**config.mk**
```make
export PLATFORM = ihp-sg13g2
export DESIGN_NAME = fir_deconv
export DESIGN_NICKNAME = d
export VERILOG_FILES = /design/src/rtl/fir_pkg.sv /design/src/rtl/fir_deconv_hist.sv /design/src/rtl/fir_deconv.sv
export SDC_FILE = /design/constraint.sdc
export NUM_CORES = 1
export LEC_CHECK = 0
export ABC_AREA = 1
export ABC_CLOCK_PERIOD_IN_PS = 1900
export BUFFER_PORTS_ARGS = -buffer_cell sg13g2_buf_2
export CORE_MARGIN = 35
export CORE_UTILIZATION = 40
export DETAILED_ROUTE_END_ITERATION = 12
export REMOVE_ABC_BUFFERS = 1
export SLEW_MARGIN = 10
export SYNTH_ARGS = -nofsm -noshare
export SYNTH_HDL_FRONTEND = slang
export SYNTH_SLANG_ARGS = --single-unit
```
**constraint.sdc**
```tcl
create_clock -name clk -period 1.9 [get_ports clk]
set_input_delay 0.38 -clock clk [delete_from_list [all_inputs] [get_ports clk]]
set_output_delay 0.38 -clock clk [all_outputs]
set_load 0.01 [all_outputs]
```
**src/rtl/fir_pkg.sv**
```systemverilog
// Shared widths, coefficients, state type and recursion helper
// for the inverse of the 1,4,16,4,1 FIR.
package fir_pkg;

  localparam int YW = 32;
  localparam int XW = 4;
  localparam int AW = 34;

  localparam int C0 = 1;
  localparam int C1 = 4;
  localparam int C2 = 16;

  typedef enum logic {
    RUN,
    ERROR
  } deconv_state_t;

  // x_hat = y - C1*h1 - C2*h2 - C1*h3 - C0*h4
  // Worked in AW bits so y=2^32-1 stays positive
  // and cannot wrap into the legal 0..15 window.
  function automatic logic signed [AW-1:0] deconv_step(
    input logic [YW-1:0] y,
    input logic [XW-1:0] h1,
    input logic [XW-1:0] h2,
    input logic [XW-1:0] h3,
    input logic [XW-1:0] h4
  );
    logic [AW-1:0] acc;
    acc = AW'(y);
    acc = acc - (AW'(h1) << $clog2(C1));
    acc = acc - (AW'(h2) << $clog2(C2));
    acc = acc - (AW'(h3) << $clog2(C1));
    acc = acc - (AW'(h4) << $clog2(C0));
    return $signed(acc);
  endfunction

endpackage

```
**src/rtl/fir_deconv_hist.sv**
```systemverilog
// 4-deep history of recovered samples, h1 newest.
// Ports: clk, rst (sync, low), clr, en_i, d_i -> h1_o..h4_o.
module fir_deconv_hist
  import fir_pkg::*;
(
  input  logic          clk,
  input  logic          rst,
  input  logic          clr,
  input  logic          en_i,
  input  logic [XW-1:0] d_i,
  output logic [XW-1:0] h1_o,
  output logic [XW-1:0] h2_o,
  output logic [XW-1:0] h3_o,
  output logic [XW-1:0] h4_o
);

  logic [XW-1:0] h_q [4];

  always_ff @(posedge clk) begin
    if (!rst || clr) begin
      for (int i = 0; i < 4; i++) h_q[i] <= '0;
    end else if (en_i) begin
      h_q[0] <= d_i;
      h_q[1] <= h_q[0];
      h_q[2] <= h_q[1];
      h_q[3] <= h_q[2];
    end
  end

  assign h1_o = h_q[0];
  assign h2_o = h_q[1];
  assign h3_o = h_q[2];
  assign h4_o = h_q[3];

endmodule

```
**src/rtl/fir_deconv.sv**
```systemverilog
// Recovers 4-bit FIR inputs from the filtered stream;
// flags impossible samples and stalls until clr/rst.
// Ports: clk, rst, clr, y_valid/y_ready/y_data in,
// x_valid/x_ready/x_data out, err sticky flag.
module fir_deconv
  import fir_pkg::*;
(
  input  logic          clk,
  input  logic          rst,
  input  logic          clr,
  input  logic          y_valid,
  output logic          y_ready,
  input  logic [YW-1:0] y_data,
  output logic          x_valid,
  input  logic          x_ready,
  output logic [XW-1:0] x_data,
  output logic          err
);

  deconv_state_t state_q;
  logic          x_valid_q;
  logic [XW-1:0] x_data_q;
  logic          err_q;

  logic [XW-1:0] h1, h2, h3, h4;
  logic signed [AW-1:0] x_hat_d;
  logic          good_d;
  logic          y_fire_d;
  logic          x_fire_d;

  assign x_hat_d = deconv_step(y_data, h1, h2, h3, h4);

  // good iff sign clear and nothing above the low XW bits
  assign good_d = !x_hat_d[AW-1] &&
                  (x_hat_d[AW-2:XW] == '0);

  assign y_ready  = (state_q == RUN) &&
                    (!x_valid_q || x_ready);
  assign y_fire_d = y_valid && y_ready;
  assign x_fire_d = x_valid_q && x_ready;

  fir_deconv_hist u_hist (
    .clk  (clk),
    .rst  (rst),
    .clr  (clr),
    .en_i (y_fire_d && good_d),
    .d_i  (x_hat_d[XW-1:0]),
    .h1_o (h1),
    .h2_o (h2),
    .h3_o (h3),
    .h4_o (h4)
  );

  always_ff @(posedge clk) begin
    if (!rst || clr) begin
      state_q   <= RUN;
      x_valid_q <= 1'b0;
      x_data_q  <= '0;
      err_q     <= 1'b0;
    end else begin
      if (x_fire_d) x_valid_q <= 1'b0;
      if (y_fire_d) begin
        if (good_d) begin
          x_valid_q <= 1'b1;
          x_data_q  <= x_hat_d[XW-1:0];
        end else begin
          state_q <= ERROR;
          err_q   <= 1'b1;
        end
      end
    end
  end

  assign x_valid = x_valid_q;
  assign x_data  = x_data_q;
  assign err     = err_q;

endmodule

```
==> reports/qor.yml, run 1 <==
outcome: "complete, but fails checks"
violations: "negative setup slack"
hp-class: "register to register"
setup_ws_ns: -0.0853
ios: 44
ys_seq_area_share_pct: 32.0
synth_flop_cell: "dfrbpq_1"
track_usage_pct: 3.98
overflow: 0
drv_slew: 0
cp_slowest_stage_delay_ns: 0.18
core_region_area_sq_um: 7970
r2r_slack_ns: -0.05
synth_warnings: 1
row_count: 23
syn_to_final_growth_pct: 34.8
portBuffers: 43
path_class: "input pin to register"
post-synth-top-area-fraction_pct: 32.0
cts_tree: "done"
crit_slowest_cell: "nand3_1"
die_x_microns: 162
hpwlAfterDp_microns: 6480
fin_util_pct: 56.9
relSlewSlack_pct: 87.1
grt_pass1_vias: 2017
worst_path_dominant_cell_family: "simple AND/OR/NAND/NOR gates"
htree_levels: 2
ys_ff_latch: 22
ant_nets: 0
nets: 427
cp-start-kind: "input pin"
drtPass1Iterations: 4
period_share_pct: 104
required_ns: 1.98
syn_area_per_cell_sq_um: 12.7
drv_fanout: 0
maxCapViolations: 0
final.min_clock_period_ns: 1.99
synth_cell_types: 28
endpoint: "x_data[0]"
grt_max_degree: 9
r2r_start: "u_hist.h_q[0][2]"
syn-cell-area_sq_um: 3370
cp-startpoint: "y_data[3]"
start_util_pct: 42.2
tap_cells: 0
crit_chain: "buf_16 > inv_8 > nor2_2 > o21ai_1 > buf_1 > nand3b_1 > nand3b_1 > nand3_1 > a21oi_2 > nand2_2 > nand2_2 > nand3_1 > nand3_1 > nand2_2 > nor2_2 > buf_4 > nand4_1 > nand2_1"
netlist_top_cells_count: "61 x nand2_1, 39 x nand3_1, 22 x dfrbpq_1, 18 x inv_1"
path_depth: 18
wl_per_cell_microns: 19.8
die_y_microns: 162
grt_pass1_wl_microns: 12000
cp.arrival_ns: 2.07
clock_sinks: 22
drc_errors: 0
leakagePower_nw: 231
detail_route.iter0.violations: 65
post-place-ws_ns: -0.314
cts_buffers: 5
antenna_found_initial: 0
setup_viol: 21
postSynthCellCount: 266
critPathMaxFanout: 8
clkTransAtPathRegs_ns: 0.05
rsz0062_at_grt: "true"
finClkSkew_ns: 0.00256
routed_wl_microns: 7720
fmax_ghz: 0.504
n_antenna_cell: 0
routed_via_density: 5.11
dieArea_sq_um: 26200
vias: 1991
synth_largest_area_cell: "dfrbpq_1"
r2r_end: "x_data[0]"
tightestPinTransition_ns: 0.324
drive_above_1_share_pct: 25.9
synth_most_common_cell: "nand2_1"
synth_top_cells_by_area: "dfrbpq_1 32%, nand2_1 13%, nand3_1 11%"
power.density_nw_per_um2: 211
timing_hold_violations_final: 0
cts_max_path_buffers: 2
place_congestion: 0.559
cp_num_buf_inv: 4
clk_latency_ns: 0.20
clock-root-buffer: "buf_4"
endpoint_kind: "register"
r2r_cells: 17
ir_worst_vdd_mv: 2.11
[area by class of cell]
class	count	area, sq um
Clock buffer	5	72.6
Clock inverter	2	10.9
Fill cell	498	3430
Inverter	20	125
Multi-Input combinational cell	214	2090
Sequential cell	22	1080
Tie cell	22	160
Timing Repair Buffer	105	998
[power by group]
group | internal (mW) | switching, mW
Combinational | 0.0581 | 0.0596
Clock | 0.100 | 0.112
Sequential | 0.625 | 0.000382
[worst register-to-register path, delay by kind of cell (launching register included)]
family / cells / stage delay, ns
simple gates: 13 / 1.21
buf+inv: 2 / 0.22
flops: 1 / 0.21
compound gates: 1 / 0.12
xor+xnor: 1 / 0.10
[state kept, by name, indices dropped and copies added, names as in the netlist]
name / count
u_hist.h_q: 16
x_data: 4
err: 1
x_valid: 1
[layout by cell type (no fill, tap or decap), types with 6 or more instances in the layout]
master    Yosys  layout
buf_1         0      53
nand2_1      61      51
buf_2         2      44
nand3_1      39      39
nand2_2      16      26
tiehi         1      22
dfrbpq_1     22      20
inv_1        18      19
xnor2_1      17      17
nand4_1      17      17
nor2_1       15      12
nor2_2        4       7
buf_4         5       7
nor2b_1       6       6
xor2_1        6       6
a21oi_1       8       6
[cells by family (layout without fill, tap and decap cells)]
family                 Yosys count  in the layout  synth area share, %
AND/OR/NAND/NOR                177            177                 46.5
other                            1             22                0.216
AO/OA/AOI/OAI                   14             14                 3.93
buffers and inverters           29            132                 7.44
XOR/XNOR                        23             23                 9.91
flip-flops                      22             22                 32.0
[routing by layer]
layer | GRT usage (%) | vias up | wire length (microns)
Metal1 | - | 1124 | -
Metal2 | 9.87 | 821 | 4090
Metal3 | 6.42 | 44 | 3380
Metal4 | 0 | 2 | 242
Metal5 | 0 | - | 1
[what timing repair did]
item,4_1_cts,5_1_grt
setup endpoints to repair,20,22
setup buffers,11,7
hold buffers,0,0
gates resized for setup,16,15
pin swaps,21,30
[stage by stage]
stage	hold slack, ns	cell area [sq um]	std cells	setup TNS, ns	total power, mW
after floorplan	0.287	3380	278	-3.90	0.689
after global placement	0.287	4170	369	-4.63	0.734
after detailed placement	0.293	4170	369	-5.65	0.737
after CTS	0.305	4450	387	-0.436	0.952
after global routing	0.321	4540	390	-5.08	0.991
final	0.299	4540	390	-1.09	0.956
[worst min path at each step]
stage	start	end	slack, ns	depth (start not counted)
3_5_place_dp	x_data[3]	x_data[3]	0.29	2
2_1_floorplan	u_hist.h_q[3][1]	u_hist.h_q[3][1]	0.29	2
4_1_cts	x_data[3]	x_data[3]	0.31	2
5_1_grt	x_data[2]	x_data[2]	0.32	2
3_3_place_gp	x_data[0]	x_data[0]	0.29	2
6_report	x_data[2]	x_data[2]	0.30	2
No activity file was read; power rests on OpenSTA's default activity.
==> inputs of run 2 (changes only) <==
==> constraint.sdc (replaced) <==
create_clock -name clk -period 1.9 [get_ports clk]
set_input_delay 0.095 -clock clk [delete_from_list [all_inputs] [get_ports clk]]
set_output_delay 0.095 -clock clk [all_outputs]
set_load 0.01 [all_outputs]
==> reports/qor.yml, run 2 (synthesis results as in run 1) <==
outcome: "complete, but fails checks"
violations: "negative setup slack"
antenna_found_initial: 0
switchingPower_uw: 161
period_share_pct: 102
r2r_slack_ns: -0.03
cp_slowest_stage_delay_ns: 0.20
drv_slew: 0
hold_end: "x_valid"
htree_levels: 2
final_cell_area_sq_um: 4410
hp-class: "input pin to register"
ir_worst_vdd_mv: 2.12
start_util_pct: 42.2
setup_ws_ns: -0.0339
mostFrequentLayoutCell: "nand2_1"
crit_chain: "xnor2_1 > nand3_1 > buf_1 > nand3b_1 > nand2_1 > nand2_2 > nand3_1 > a21oi_1 > nand2_1 > nand2_2 > nand3_1 > nand3_1 > nand2_2 > nor2_2 > buf_8 > nand4_1 > nand2_1"
cp-start-kind: "register"
overflow: 0
cts_buffers: 5
crit_slowest_cell: "dfrbpq_2"
r2r_cells: 17
endpoint_kind: "register"
placed_cell_area_sq_um: 4140
syn_to_final_growth_pct: 31.1
die_y_microns: 162
cts_max_path_buffers: 2
core_region_area_sq_um: 7970
critPathMaxFanout: 8
portBuffers: 43
drc_errors: 0
row_count: 23
clk_latency_ns: 0.19
maxCapViolations: 0
nFillCells: 496
drv_fanout: 0
ios: 44
timing_hold_violations_final: 0
drtPass1Iterations: 4
pwr-share-comb_pct: 11.6
seqPwrFrac_pct: 66.7
leakagePower_nw: 239
multi_input_area_sq_um: 2060
routed_via_density: 5.01
grt_max_degree: 9
final_cell_mix: "56 x nand2_1, 55 x buf_1, 45 x buf_2"
drive_above_1_share_pct: 23.3
tap_cells: 0
grt_pass1_wl_microns: 11700
required_ns: 1.97
clkTransAtPathRegs_ns: 0.04
regMostFlops: "u_hist.h_q"
cts_tree: "done"
vias: 1953
nets: 427
grt_pass1_vias: 1959
wl_per_cell_microns: 19.3
r2r_start: "u_hist.h_q[0][1]"
rsz0062_at_grt: "true"
hp-start: "x_ready"
min_path_cells: 4
setup_viol: 9
total_power_uw: 939
largest_register_ffs: 16
n_antenna_cell: 0
tightestPinTransition_ns: 0.233
clock-root-buffer: "buf_4"
place_congestion: 0.564
cp.arrival_ns: 2.00
routed_wl_microns: 7510
power.density_nw_per_um2: 213
internal_power_uw: 777
relSlewSlack_pct: 90.7
seq_area_sq_um: 1080
r2r_end: "x_data[0]"
p_clk_share_pct: 21.6
dieArea_sq_um: 26200
die_x_microns: 162
path_class: "register to register"
detail_route.iter0.violations: 93
ant_nets: 0
path_common_cell: "nand3_1"
clock_sinks: 22
hpwlAfterDp_microns: 6420
final.min_clock_period_ns: 1.93
track_usage_pct: 3.88
finClkSkew_ns: 0.00355
sw_frac_of_total_pct: 17.2
fmax_ghz: 0.517
## run 2: cell types whose count changed in the layout (fill, tap and decap cells not counted), moves of 2 or more
cell | previous run | this run
nand2_2 | 26 | 21
buf_1 | 53 | 55
nor2_2 | 7 | 5
nand2_1 | 51 | 56
buf_16 | 2 | 0
nor2_1 | 12 | 14
## run 2: worst max-delay path by stage
stage | start | endpoint | slack, ns | depth (start not counted)
2_1_floorplan | u_hist.h_q[0][2] | u_hist.h_q[0][0] | -0.05 | 16
3_3_place_gp | u_hist.h_q[0][1] | x_data[0] | -0.06 | 19
3_5_place_dp | u_hist.h_q[0][1] | x_data[0] | -0.10 | 19
4_1_cts | u_hist.h_q[0][1] | x_data[3] | -0.003 | 18
5_1_grt | u_hist.h_q[0][1] | x_data[0] | -0.19 | 18
6_report | u_hist.h_q[0][1] | x_data[0] | -0.03 | 17
## run 2: area by class of cell
type | instances | share of cell area (%)
Clock buffer | 5 | 1.64
Clock inverter | 2 | 0.247
Inverter | 20 | 2.55
Multi-Input combinational cell | 214 | 46.7
Sequential cell | 22 | 24.5
Tie cell | 22 | 3.62
Timing Repair Buffer | 105 | 20.8
## run 2: metrics by stage
stage,instances,utilization (%),setup slack [ns],setup TNS [ns],hold WS [ns]
2_1_floorplan,278,-,-0.0510,-1.01,0.224
3_3_place_gp,364,52.0,-0.0573,-0.299,0.287
3_5_place_dp,364,52.0,-0.105,-0.857,0.295
4_1_cts,388,55.2,-0.00298,-0.00298,0.108
5_1_grt,390,55.4,-0.194,-3.50,0.102
6_report,390,55.4,-0.0339,-0.195,0.111
## run 2: critical path, delay by kind of cell (launching register included)
| family | cells | cell delay (ns) |
|---|---|---|
| XOR/XNOR | 1 | 0.10 |
| flip-flops | 1 | 0.20 |
| AND/OR/NAND/NOR | 13 | 1.20 |
| AO/OA/AOI/OAI | 1 | 0.11 |
| buffers and inverters | 2 | 0.21 |
## run 2: metal layers
layer	global-route usage, %	vias to the layer above	routed length (microns)
Metal5	0	-	0
Metal3	6.39	37	3360
Metal1	-	1118	-
Metal2	9.43	798	4010
Metal4	0	0	139
## run 2: power groups by stage
stage / logic [mW] / registers, mW / clock network (mW)
floorplan: 0.0547 / 0.634 / 0
global placement: 0.0985 / 0.634 / 0
detailed placement: 0.100 / 0.634 / 0
CTS: 0.108 / 0.626 / 0.209
global route: 0.122 / 0.625 / 0.230
finish: 0.109 / 0.626 / 0.203
## run 2: timing repair
action,CTS,global route
endpoints found under the setup margin,20,21
setup buffers,18,3
hold buffers,0,0
hold endpoints to repair,0,0
pin swaps,11,10
resized for setup,11,1
==> inputs of run 3 (changes only) <==
Settings changed: BUFFER_PORTS_ARGS -buffer_cell sg13g2_buf_2 to unset, DONT_BUFFER_PORTS set to 1.
==> reports/qor.yml, run 3 (synthesis results as in run 1) <==
outcome: "complete, but fails checks"
violations: "negative setup slack"
relSlewSlack_pct: 92.6
cts_tree: "done"
routed_wl_microns: 6980
hpwlAfterDp_microns: 6010
path_class: "register to register"
syn_to_final_growth_pct: 20.4
drtPass1Iterations: 4
crit_chain: "xnor2_1 > buf_1 > xnor2_1 > xor2_1 > nor2_2 > buf_1 > buf_1 > a21oi_1 > nor2b_1 > nand3_1 > nor2_2 > nand2_2 > nor2b_2 > nand2_2 > nor2_2 > buf_8 > buf_1 > nand4_1 > nand2_1"
hp-class: "input pin to register"
cp_num_buf_inv: 5
setup_viol: 8
holdBufCountCts: 0
clk_latency_ns: 0.19
drive_above_1_share_pct: 14.0
total_power_uw: 912
switchingPower_uw: 156
r2r_end: "u_hist.h_q[1][2]"
drv_fanout: 0
dieArea_sq_um: 26200
finClkSkew_ns: 0.00593
seqPwrFrac_pct: 68.7
n_antenna_cell: 0
critPathMaxFanout: 6
core_region_area_sq_um: 7970
mostFrequentLayoutCell: "buf_1"
metal2Wirelength_microns: 3470
ir_worst_vdd_mv: 2.06
regMostFlops: "u_hist.h_q"
timing_hold_violations_final: 0
place_congestion: 0.572
tap_cells: 0
largest_register_ffs: 16
nFillCells: 500
endpoint_kind: "register"
hold_end: "x_valid"
drv_slew: 0
power.density_nw_per_um2: 225
required_ns: 1.97
cts_buffers: 5
cts_max_path_buffers: 2
grt_pass1_wl_microns: 10900
htree_levels: 2
post-place-ws_ns: -0.167
final_cell_mix: "58 x buf_1, 57 x nand2_1, 39 x nand3_1"
nets: 388
cp_slowest_stage_delay_ns: 0.21
die_y_microns: 162
worst_path_dominant_cell_family: "simple AND/OR/NAND/NOR gates"
metal4_length_microns: 76
r2r_cells: 19
clock_sinks: 22
detail_route.iter0.violations: 138
ios: 44
ant_nets: 0
vias: 1868
antenna_found_initial: 0
leakagePower_nw: 256
clock-root-buffer: "buf_4"
min_path_cells: 3
r2r_slack_ns: -0.03
r2r_start: "u_hist.h_q[0][1]"
fmax_ghz: 0.518
setup_ws_ns: -0.0290
crit_slowest_cell: "dfrbpq_2"
wl_per_cell_microns: 19.9
pwr-share-comb_pct: 8.5
fin_setup_tns_ns: -0.107
row_count: 23
internal_power_uw: 756
cp-start-kind: "register"
track_usage_pct: 3.61
grt_max_degree: 9
cp.arrival_ns: 2.00
p_clk_share_pct: 22.8
rsz0062_at_grt: "true"
maxCapViolations: 0
overflow: 0
tightestPinTransition_ns: 0.186
grt_pass1_vias: 1874
routed_via_density: 5.32
drc_errors: 0
portBuffers: 0
final.min_clock_period_ns: 1.93
hp-start: "x_ready"
period_share_pct: 102
start_util_pct: 42.2
clkTransAtPathRegs_ns: 0.05
path_common_cell: "buf_1"
sw_frac_of_total_pct: 17.1
wl_metal3_microns: 3430
die_x_microns: 162
-- run 3: repair_timing --
action / 4_1_cts / 5_1_grt
setup endpoints to repair: 21 / 22
resized for setup: 10 / 2
pin swaps: 17 / 10
setup buffers: 8 / 2
-- run 3: worst max path at each step --
stage                           startpoint               end  slack (ns)  depth (start not counted)
final                     u_hist.h_q[0][1]  u_hist.h_q[1][2]       -0.03                         19
after global routing      u_hist.h_q[0][1]  u_hist.h_q[1][2]       -0.24                         19
after CTS                 u_hist.h_q[0][1]  u_hist.h_q[1][2]       -0.01                         19
after detailed placement  u_hist.h_q[0][1]  u_hist.h_q[3][0]       -0.17                         18
after global placement    u_hist.h_q[0][1]  u_hist.h_q[3][0]       -0.10                         18
after floorplan           u_hist.h_q[0][2]  u_hist.h_q[0][0]       -0.05                         16
-- run 3: area by class of cell --
type	count	area, sq um	area share, %
tie cells	22	160	3.94
repair buffers	66	553	13.6
inverters	20	112	2.77
multi-input cells	214	2060	50.9
clock inverters	2	10.9	0.268
clock buffers	5	72.6	1.79
flip-flops and latches	22	1080	26.7
-- run 3: metal layers --
| metal | share of wire (%) | track usage (%) | vias to the layer above |
|---|---|---|---|
| Metal2 | 50 | 8.05 | 802 |
| Metal3 | 49 | 6.54 | 21 |
| Metal5 | 0 | 0 | - |
| Metal1 | - | - | 1045 |
| Metal4 | 1.1 | 0 | 0 |
-- run 3: power by group through the flow --
stage	combinational (mW)	sequential, mW	clock (mW)
floorplan	0.0547	0.634	0
global placement	0.0724	0.635	0
detailed placement	0.0737	0.635	0
CTS	0.0765	0.626	0.214
global route	0.0882	0.625	0.234
finish	0.0775	0.626	0.208
-- run 3: worst min-delay path: stages --
cell and delay, ns:
nor2b_1 0.03, a21oi_1 0.05, nor2_1 0.03
-- run 3: metrics by stage --
step / instances / instance area [sq um] / hold slack (ns) / util [%]
floorplan: 278 / 3380 / 0.224 / -
detailed placement: 334 / 3840 / 0.248 / 48.1
CTS: 349 / 4040 / 0.0417 / 50.6
finish: 351 / 4060 / 0.0426 / 50.9
global placement: 334 / 3840 / 0.252 / 48.1
global route: 351 / 4060 / 0.0552 / 50.9
